--- config.mk ---
export PLATFORM = asap7
export DESIGN_NAME = instruction_fetch_ctrl
export DESIGN_NICKNAME = d
export VERILOG_FILES = /design/src/rtl/instruction_fetch_ctrl_pkg.sv /design/src/rtl/fetch_skid_buffer.sv /design/src/rtl/instruction_fetch_ctrl.sv
export SDC_FILE = /design/constraint.sdc
export NUM_CORES = 1
export LEC_CHECK = 0
export ABC_AREA = 1
export BUFFER_PORTS_ARGS = -buffer_cell BUFx2_ASAP7_75t_R
export CAP_MARGIN = 0
export CORE_MARGIN = 3
export CORE_UTILIZATION = 45
export CORNER = TC
export CTS_CLUSTER_SIZE = 28
export DETAILED_ROUTE_END_ITERATION = 8
export PLACE_DENSITY = 0.79
export SLEW_MARGIN = 20
export SYNTH_ARGS = -nofsm -noshare
export SYNTH_HDL_FRONTEND = slang
export SYNTH_SLANG_ARGS = --single-unit
--- constraint.sdc ---
# times in ps, capacitances in fF
create_clock -name clk -period 232 [get_ports clk]
set_input_delay 46.4 -clock clk [delete_from_list [all_inputs] [get_ports clk]]
set_output_delay 46.4 -clock clk [all_outputs]
set_load 2 [all_outputs]
--- src/rtl/instruction_fetch_ctrl_pkg.sv ---
// Shared fetch constants: word size, reset vector, sequential PC step and the NOP encoding.
package instruction_fetch_ctrl_pkg;

    localparam int                      IF_WORD_SIZE    = 32;
    localparam logic [IF_WORD_SIZE-1:0] IF_RESET_VECTOR = 32'h0000_0000;
    localparam int                      IF_PC_STEP      = 4;
    localparam logic [IF_WORD_SIZE-1:0] IF_NOP_INSTR    = 32'h0000_0000;

endpackage

--- src/rtl/fetch_skid_buffer.sv ---
// One-entry holding register for an instruction/PC pair that decode could not accept.
module fetch_skid_buffer
    import instruction_fetch_ctrl_pkg::*;
#(
    parameter int W = IF_WORD_SIZE
) (
    input  logic         clk,
    input  logic         rst,
    input  logic         flush,
    input  logic         load,
    input  logic         pop,
    input  logic [W-1:0] load_instr,
    input  logic [W-1:0] load_pc,
    output logic         valid,
    output logic [W-1:0] instr,
    output logic [W-1:0] pc
);

    // Flush beats load beats pop; data regs are cleared on reset so outputs stay X-free.
    always_ff @(posedge clk) begin
        if (rst) begin
            valid <= 1'b0;
            instr <= '0;
            pc    <= '0;
        end else if (flush) begin
            valid <= 1'b0;
        end else if (load) begin
            valid <= 1'b1;
            instr <= load_instr;
            pc    <= load_pc;
        end else if (pop) begin
            valid <= 1'b0;
        end
    end

endmodule

--- src/rtl/instruction_fetch_ctrl.sv ---
// Fetch sequencer: owns the PC, tracks the 1-cycle synchronous imem read, and hands
// instructions to decode over valid/ready with a skid entry absorbing back-pressure.
module instruction_fetch_ctrl
    import instruction_fetch_ctrl_pkg::*;
#(
    parameter int                   WORD_SIZE    = IF_WORD_SIZE,
    parameter logic [WORD_SIZE-1:0] RESET_VECTOR = IF_RESET_VECTOR,
    parameter int                   PC_STEP      = IF_PC_STEP
) (
    input  logic                 clk,
    input  logic                 rst,
    input  logic                 fetch_en,
    input  logic                 redirect_valid,
    input  logic [WORD_SIZE-1:0] redirect_pc,
    output logic [WORD_SIZE-1:0] imem_addr,
    input  logic [WORD_SIZE-1:0] imem_instruction,
    output logic                 if_valid,
    input  logic                 if_ready,
    output logic [WORD_SIZE-1:0] if_instr,
    output logic [WORD_SIZE-1:0] if_pc
);

    logic [WORD_SIZE-1:0] pc;
    logic                 inflight;
    logic [WORD_SIZE-1:0] inflight_pc;

    logic                 skid_valid;
    logic [WORD_SIZE-1:0] skid_instr;
    logic [WORD_SIZE-1:0] skid_pc;

    logic                 xfer;
    logic                 skid_next;
    logic                 skid_load;
    logic                 skid_pop;
    logic                 issue;
    logic [WORD_SIZE-1:0] redirect_target;

    assign imem_addr = pc;

    always_comb begin
        if_valid  = (inflight | skid_valid) & ~redirect_valid & ~rst;
        if_instr  = skid_valid ? skid_instr : imem_instruction;
        if_pc     = skid_valid ? skid_pc    : inflight_pc;
        xfer      = if_valid & if_ready;
        skid_next = if_valid & ~if_ready;
        // A stalled cycle must not issue: the read data would have nowhere to go.
        issue     = fetch_en & ~skid_next & ~redirect_valid;
        skid_load = skid_next & ~skid_valid;
        skid_pop  = skid_valid & xfer;
    end

    assign redirect_target = redirect_pc & ~WORD_SIZE'(3);

    always_ff @(posedge clk) begin
        if (rst) begin
            pc          <= RESET_VECTOR;
            inflight    <= 1'b0;
            inflight_pc <= '0;
        end else if (redirect_valid) begin
            pc       <= redirect_target;
            inflight <= 1'b0;
        end else if (issue) begin
            pc          <= pc + WORD_SIZE'(PC_STEP);
            inflight    <= 1'b1;
            inflight_pc <= pc;
        end else begin
            inflight <= 1'b0;
        end
    end

    fetch_skid_buffer #(
        .W(WORD_SIZE)
    ) u_skid (
        .clk        (clk),
        .rst        (rst),
        .flush      (redirect_valid),
        .load       (skid_load),
        .pop        (skid_pop),
        .load_instr (if_instr),
        .load_pc    (if_pc),
        .valid      (skid_valid),
        .instr      (skid_instr),
        .pc         (skid_pc)
    );

endmodule

==> metrics.txt, run 1 <==
Fin Clk Skew=6.94 ps; FF-to-FF setup slack=-93 ps; slowest CP cell=DFFHQNx3; synthesized flop and latch total=126; failing checks=negative setup slack; Post-Route WL=3.23 mm; CP Class=reg2out; routed wl M4=508 microns; cell taking the most area after synthesis=DFFHQNx1; share of the synthesized area in the top cell type=36.0%; HP Class=in2reg; die height=21.1 microns; worst path buffer plus inverter count=3; maxcap violations=0; Reg power frac=38.9%; worst path cell trace=BUFx6f -> BUFx12f -> NOR2x1 -> AO21x1 -> BUFx3; Pre-antenna DRT Iters=4; synthesized area=102 sq um; final hold vios=0; worst hold path cell count=4; drt via density=6.88; Crit path max-delay family=flip-flops; Register-to-Register Path Depth=13; DP HPWL=2.08 mm; DP Cell Count=1152; NetSw=466 uW; Worst Hold Path EP=imem_addr[22]; pin count of the biggest net entering global routing=45; PD cells=11800 mW/mm^2; Initial DRC Count=155; grt ovf=0; slowest stage delay, CP=80 ps; Fin Setup TNS=-15695 ps; die width=21.1 microns; Reg clk slew, reported paths=15 ps; Antenna Cells=0; hold slack=2.63 ps; f_max=3060 MHz; Non-Filler Instances=1333; status=complete, but fails checks; Internal=1330 uW; vias in the first global route=7932; switching part of the total=26.0%; fin crit period=327 ps; sequential cell area fraction in the yosys report=36.0%; Synth warnings=1; ranking of synthesized cells by area=DFFHQNx1 (36%), NAND2x1 (11%), NOR2x1 (11%); unrepaired setup endpoints after global routing=yes; Ports=166; commonest non-fill, non-tap cells in the layout=BUFx3 (211), DFFHQNx1 (124), NOR2x1 (111), BUFx2 (109), AO21x1 (105); CTS tree=done; # fillers=859; slew margin rel.=53.5%; Reg2Reg Launch Point=u_skid.valid; Sink Count=126; CTS buffer count=17; area of the core=219 sq um; Clock power frac=38.8%; Tot GR Track Use=7.75%; hold_sp=redirect_pc[22]; Detail Route Antenna Nets=0; Avg Inst Size Synth=0.120 sq um; global-route wire length before repair=4.34 mm; Crit. End Element=output port; Synth Instances=849; Req. time, crit path=186 ps; DRC=0; leak pwr=0.167 uW; CP Max Fanout=19; CP Launch Type=register; NumNets Final=1281; area grow syn2layout=48.9%; measured slew at the worst slew-check pin=149 ps; Place WS=-71.8 ps; Slew Limit Fails=0; crit path DAT=280 ps; Tot Pwr=1790 uW; M3 wire length=1.55 mm; initial core utilization=46.7%; per-cell routed wire length=2.42 microns; fin worst setup slack=-94.9 ps; Peak VDD IR=4730 uV; share of cells above drive strength 1=52.2%; RR Endpoint=u_skid.instr[23]; post-synthesis cell type count=30; combinational power share=22.4%; Cell Rows=54; Skew-Pair Late Insertion Delay=85 ps; H-tree levels=4; die area=444 sq um; RD Place Congestion=0.529; clock root buffer master=BUFx4; deepest clock path buffer count=2; final worst-path cycle share=141%; most common cell after layout, fill and taps aside=BUFx3; WL M2=1.05 mm; via count=9174; Buffers on Ports=161; Final setup viols=218
worst max path at each step:
stage                               from          endpoint  slack, ps  cells after the start
after global routing        u_skid.valid      if_instr[20]       -101                      5
final                       u_skid.valid      if_instr[16]        -95                      5
after global placement    redirect_valid     imem_addr[22]        -69                      8
after CTS                   u_skid.valid         if_pc[24]        -88                      5
after floorplan             imem_addr[5]     imem_addr[15]        -26                      8
after detailed placement             rst  u_skid.instr[20]        -72                      6
layer usage:
| layer | global-route usage (%) | vias up | part of all wire [%] |
|---|---|---|---|
| M3 | 14.9 | 671 | 48 |
| M5 | 1.87 | 0 | 3.6 |
| M4 | 4.69 | 118 | 16 |
| M1 | - | 3509 | - |
| M7 | 0 | - | 0 |
| M2 | 16.3 | 4876 | 33 |
| M6 | 0 | 0 | 0 |
logic make-up after synthesis:
| group | synth area share (%) |
|---|---|
| DFF | 36.0 |
| buffers and inverters | 8.50 |
| xor gates and xnor gates | 0.628 |
| other | 0.0428 |
| AOI/OAI and AO/OA | 29.1 |
| and+or+nand+nor | 25.8 |
synthesized netlist by cell type, drive strengths merged:
| master | number |
|---|---|
| OR2 | 1 |
| INV | 79 |
| BUF | 65 |
| AOI21 | 64 |
| NAND3 | 4 |
| NAND2 | 128 |
| AO22 | 1 |
| NOR3 | 2 |
| AND4 | 2 |
| NOR2 | 128 |
| AOI211 | 2 |
| OAI21 | 19 |
| DFFHQN | 126 |
| AOI22 | 5 |
| TIELO | 1 |
| OA21 | 27 |
| OA211 | 59 |
| XOR2 | 4 |
| AO21 | 105 |
| AND3 | 7 |
| AND2 | 15 |
| OR3 | 5 |
worst reg2reg max path: stages (launching register included):
cell and delay (ps):
DFFHQNx3 80, BUFx3 28, BUFx6f 17, INVx3 6
OAI21x1 11, BUFx3 24, BUFx6f 18, NOR2x2 10
AND2x4 26, BUFx6f 21, INVx6 10, BUFx12f 21
NAND2x1 11, OA211x2 28
sequential cells by signal, summed over array words and instances (netlist names):
register,cells
u_skid.valid,1
u_skid.instr,32
inflight,1
inflight_pc,30
imem_addr,30
u_skid.pc,32
power by group through the flow:
stage / registers [uW] / clock network [uW] / logic, uW
5_1_grt: 698 / 715 / 418
6_report: 697 / 695 / 401
4_1_cts: 697 / 697 / 350
2_1_floorplan: 719 / 0 / 179
3_5_place_dp: 719 / 0 / 278
3_3_place_gp: 719 / 0 / 277
what timing repair did:
item                                   4_1_cts  5_1_grt
pin swaps                                    1       46
endpoints found under the hold margin       29        3
setup buffers                               53       41
setup endpoints to repair                  216      220
hold buffers                                29        3
cloned                                       8       15
resized for setup                          161      179
area by class of cell:
type	count	area [sq um]	area share, %
Timing Repair inverter	1	0.117	0.0767
Timing Repair Buffer	406	42.0	27.6
Clock inverter	3	0.219	0.144
Tap cell	108	3.15	2.07
Multi-Input combinational cell	579	60.1	39.6
Sequential cell	126	36.8	24.2
Inverter	79	4.52	2.97
Tie cell	2	0.0875	0.0575
Clock buffer	29	5.00	3.29
stage by stage:
stage / utilization, % / area, sq um
after floorplan: - / 104
after global placement: 55.8 / 122
after detailed placement: 55.8 / 122
after CTS: 63.6 / 139
after global routing: 69.5 / 152
final: 69.5 / 152
(Power assumes the default switching activity.)
==> inputs of run 2 (changes only) <==
--- a/config.mk
+++ b/config.mk
@@ -8,12 +8,14 @@
 export ABC_AREA = 1
 export BUFFER_PORTS_ARGS = -buffer_cell BUFx2_ASAP7_75t_R
 export CAP_MARGIN = 0
+export CELL_PAD_IN_SITES_DETAIL_PLACEMENT = 2
+export CELL_PAD_IN_SITES_GLOBAL_PLACEMENT = 2
 export CORE_MARGIN = 3
-export CORE_UTILIZATION = 45
+export CORE_UTILIZATION = 32
 export CORNER = TC
 export CTS_CLUSTER_SIZE = 28
 export DETAILED_ROUTE_END_ITERATION = 8
-export PLACE_DENSITY = 0.79
+export PLACE_DENSITY = 0.87
 export SLEW_MARGIN = 20
 export SYNTH_ARGS = -nofsm -noshare
 export SYNTH_HDL_FRONTEND = slang
==> run 2 against run 1 <==
  * Total power increased by 16%
  * Flip-flop and latch count unchanged
  * Via count increased by 6.2%
  * Non-clock buffer count increased by 7
  * Sequential share of layout area increased by 0.11 points
  * Register-to-register slack about the same
  * Combinational power increased by 1%
  * The flow still finishes with violations (negative setup slack)
  * Die area increased by 28%
  * First-iteration DRC count increased by 5.2%
==> metrics.txt, run 2 (synthesis gave the netlist of run 1 again) <==
Pre-antenna DRT Iters=4; Post-Route WL=4.77 mm; vias in the first global route=9210; fin worst setup slack=-106 ps; Reg clk slew, reported paths=17 ps; status=complete, but fails checks; fin crit period=338 ps; die area=569 sq um; area grow syn2layout=48.2%; grt ovf=0; Cell Rows=65; leak pwr=0.162 uW; DRC=0; CTS tree=done; worst path cell trace=BUFx12f -> BUFx6f -> NOR2x1 -> AO21x1 -> BUFx3; Place WS=-41.4 ps; Top Registers=u_skid.instr: 32 flops, u_skid.pc: 32 flops; Sink Count=126; slowest stage delay, CP=81 ps; Req. time, crit path=186 ps; most common cell after layout, fill and taps aside=BUFx3; Buffers on Ports=161; H-tree levels=4; HP Class=in2reg; final hold vios=0; CTS buffer count=17; Antenna Cells=0; Skew-Pair Late Insertion Delay=89 ps; NumNets Final=1287; CP Max Fanout=9; measured slew at the worst slew-check pin=144 ps; Crit. End Element=output port; die width=23.9 microns; CP Launch Type=register; clock root buffer master=BUFx4; via count=9742; Final setup viols=219; DP HPWL=2.53 mm; failing checks=negative setup slack; hold slack=5.53 ps; Peak VDD IR=6250 uV; die height=23.9 microns; commonest non-fill, non-tap cells in the layout=BUFx3 (212), DFFHQNx1 (123), BUFx2 (122), NAND2x1 (120), NOR2x1 (108); initial core utilization=32.7%; Fin Clk Skew=7.60 ps; Ports=166; Initial DRC Count=163; f_max=2960 MHz; maxcap violations=0; Tot GR Track Use=8.78%; PD cells=13700 mW/mm^2; global-route wire length before repair=6.03 mm; Detail Route Antenna Nets=0; unrepaired setup endpoints after global routing=yes; slowest CP cell=DFFHQNx3; post-route cell area=151 sq um; slew margin rel.=55.1%; final worst-path cycle share=146%; per-cell routed wire length=3.51 microns; pin count of the biggest net entering global routing=60; CP Class=reg2out; area of the core=313 sq um; crit path DAT=292 ps; deepest clock path buffer count=2; placed instance area=123 sq um; RD Place Congestion=0.557; Slew Limit Fails=0; drt via density=7.16; share of cells above drive strength 1=50.2%
[run 2: final cells by class]
| cell class | instances | area (sq um) |
|---|---|---|
| repair buffers | 413 | 40.5 |
| well taps | 130 | 3.79 |
| clock buffers | 27 | 6.95 |
| multi-input cells | 579 | 58.4 |
| inverters | 79 | 4.37 |
| tie cells | 2 | 0.0875 |
| flip-flops and latches | 126 | 36.8 |
| fillers | 2013 | 161 |
| clock inverters | 4 | 0.394 |
[run 2: path summary, 6_finish.rpt]
| path | slack (ps) | from | depth (start not counted) | endpoint |
|---|---|---|---|---|
| setup / recovery | -106 | u_skid.valid | 5 | if_pc[8] |
| hold / removal | 6 | redirect_pc[15] | 4 | imem_addr[15] |
| setup reg to reg | -92 | u_skid.valid | 10 | imem_addr[15] |
| hold reg to reg | 54 | u_skid.pc[24] | 1 | u_skid.pc[24] |
[run 2: timing repair]
item	CTS	global route
hold buffers	37	7
pin swaps	1	10
endpoints found under the hold margin	34	7
cloned	19	3
setup endpoints to repair	219	220
resized for setup	154	111
setup buffers	43	45
[run 2: worst max-delay path: cells and delay by family (launching register included)]
kind / cells / cell delay [ps]
AOI/OAI and AO/OA: 1 / 23
and+or+nand+nor: 1 / 16
buffers and inverters: 3 / 79
DFF: 1 / 81
[run 2: routing by layer]
layer / wire length (microns) / vias up / GRT usage (%)
M7: 0 / - / 0
M6: 0 / 0 / 0
M5: 148 / 0 / 1.86
M4: 382 / 94 / 4.05
M3: 2610 / 528 / 19.7
M2: 1630 / 5600 / 16.5
M1: - / 3520 / -
[run 2: per-stage QoR]
step / utilization [%] / power, uW / TNS, ps / cells
after global routing: 48.4 / 2110 / -18382 / 1360
after CTS: 46.0 / 2010 / -14683 / 1309
after global placement: 39.5 / 1000 / -4507 / 1179
after detailed placement: 39.5 / 1010 / -5219 / 1179
final: 48.4 / 2070 / -17042 / 1360
after floorplan: - / 898 / -851 / 850
[run 2: power breakdown]
part / leakage, uW / internal, uW / switching [uW] / total (uW)
combinational: 0.122 / 209 / 196 / 405
sequential: 0.0282 / 677 / 23.2 / 700
clock: 0.0113 / 655 / 314 / 969
==> inputs of run 3 (changes only) <==
--- a/config.mk
+++ b/config.mk
@@ -10,7 +10,7 @@
 export CAP_MARGIN = 0
 export CELL_PAD_IN_SITES_DETAIL_PLACEMENT = 2
 export CELL_PAD_IN_SITES_GLOBAL_PLACEMENT = 2
-export CORE_MARGIN = 3
+export CORE_MARGIN = 1.2
 export CORE_UTILIZATION = 32
 export CORNER = TC
 export CTS_CLUSTER_SIZE = 28
==> run 3 against run 2 <==
  * The run still ends with negative setup slack unresolved
  * Critical path type unchanged
  * Sequential power about the same
  * Hold slack worse by 1.6 ps
  * Flip-flop and latch count is the same
  * Clock-buffer cell count up 2
  * Via count down 4.6%
  * Design area shrank 4.4%
  * Routed wire length shrank 17%
  * Clock power down 26%
  * Fmax increased by 3.1%
  * Die area decreased by 28%
  * Non-clock buffer count down 35
  * Critical path depth is the same
==> metrics.txt, run 3 (synthesis gave the netlist of run 1 again) <==
Detail Route Antenna Nets=0; share of cells above drive strength 1=47.0%; slew margin rel.=55.0%; measured slew at the worst slew-check pin=144 ps; initial core utilization=32.7%; die width=20.3 microns; per-cell routed wire length=2.97 microns; failing checks=negative setup slack; die height=20.3 microns; RD Place Congestion=0.543; Skew-Pair Late Insertion Delay=87 ps; Ports=166; deepest clock path buffer count=2; M3 usage=26.1%; CTS buffer count=17; vias in the first global route=9182; hold slack=3.90 ps; CTS tree=done; fin crit period=328 ps; f_max=3050 MHz; CP Max Fanout=20; Crit path max-delay family=buffers and inverters; Fin Clk Skew=7.06 ps; H-tree levels=4; final hold vios=0; GR M2 Demand/Resource=23.1%; global-route wire length before repair=5.72 mm; commonest non-fill, non-tap cells in the layout=BUFx3 (178), BUFx2 (139), DFFHQNx1 (123), NOR2x1 (121), NAND2x1 (119); Crit. End Element=output port; CP Launch Type=register; Peak VDD IR=4300 uV; DP HPWL=2.22 mm; clock root buffer master=BUFx4; PD cells=12400 mW/mm^2; worst path cell trace=BUFx12f -> BUFx16f -> NOR2x1 -> AO21x1 -> BUFx3; worst path buffer plus inverter count=3; Buffers on Ports=161; Pre-antenna DRT Iters=4; placed instance area=124 sq um; Req. time, crit path=186 ps; HP Class=in2reg; gr busiest metal=M3; Top Registers=u_skid.instr: 32 flops, u_skid.pc: 32 flops; slowest stage delay, CP=75 ps; post-route cell area=145 sq um; Reg clk slew, reported paths=16 ps; Antenna Cells=0; NumNets Final=1253; final worst-path cycle share=141%; slowest CP cell=DFFHQNx3; grt ovf=0; DRC=0; area of the core=313 sq um; CP Class=reg2out; die area=411 sq um; crit path DAT=281 ps; Sink Count=126; Slew Limit Fails=0; M4 Track Usage GR=3.08%; unrepaired setup endpoints after global routing=yes; maxcap violations=0; via count=9291; status=complete, but fails checks; # fillers=1962; Tot GR Track Use=11.3%; fin worst setup slack=-95.7 ps; pin count of the biggest net entering global routing=48; drt via density=7.00; most common cell after layout, fill and taps aside=BUFx3; leak pwr=0.150 uW; Final setup viols=218; Cell Rows=65; Post-Route WL=3.94 mm; area grow syn2layout=41.7%; Initial DRC Count=110
==> run 3: cell count changes in the layout (fill, tap and decap cells not counted), sizes merged <==
cell | previous run | this run
BUF | 440 | 407
==> run 3: report_power, final <==
group | internal, uW | total, uW | switching, uW
registers | 678 | 699 | 21.7
logic | 194 | 376 | 183
clock network | 435 | 717 | 282
==> run 3: area by class of cell <==
| cell class | count | area [sq um] | share of cell area (%) |
|---|---|---|---|
| timing repair buffer | 378 | 36.6 | 25.3 |
| timing repair inverter | 1 | 0.0875 | 0.0605 |
| clock inverter | 3 | 0.219 | 0.151 |
| tap | 130 | 3.79 | 2.62 |
| clock buffer | 29 | 5.03 | 3.48 |
| sequential | 126 | 36.8 | 25.4 |
| multi-input combinational | 579 | 57.7 | 39.9 |
| tie | 2 | 0.0875 | 0.0605 |
| inverter | 79 | 4.30 | 2.97 |
==> run 3: per-stage QoR <==
step / setup slack [ps] / std cells / total power (uW) / utilization, % / setup TNS, ps
2_1_floorplan: -26.0 / 850 / 898 / - / -851
3_3_place_gp: -33.7 / 1184 / 998 / 39.5 / -4209
3_5_place_dp: -37.5 / 1184 / 1000 / 39.5 / -4741
4_1_cts: -91.7 / 1320 / 1770 / 45.8 / -12847
5_1_grt: -105 / 1327 / 1830 / 46.3 / -17298
6_report: -95.7 / 1327 / 1790 / 46.3 / -15675
==> run 3: what timing repair did <==
| item | 4_1_cts | 5_1_grt |
|---|---|---|
| endpoints found under the hold margin | 31 | 1 |
| gates cloned | 15 | 2 |
| endpoints found under the setup margin | 219 | 219 |
| setup buffers | 58 | 4 |
| hold buffers | 31 | 1 |
| pin swaps | 3 | 25 |
| gates resized for setup | 182 | 26 |
==> run 3: path summary, 6_finish.rpt <==
path,start,endpoint,depth (start not counted),slack (ps)
max,u_skid.valid,if_instr[4],5,-96
max reg2reg,u_skid.valid,u_skid.instr[7],12,-93
min,redirect_pc[12],imem_addr[12],4,4
min reg2reg,u_skid.pc[25],u_skid.pc[25],1,54
==> run 3: layer usage <==
metal	vias to the layer above	routed length [microns]
M2	5242	1440
M6	2	1
M5	2	83
M4	85	276
M3	507	2130
M7	-	1
M1	3453	-
==> run 3: worst min-delay path: cells and delay by family <==
kind / cells / cell delay (ps)
AO/OA/AOI/OAI: 2 / 22
buffers and inverters: 2 / 34
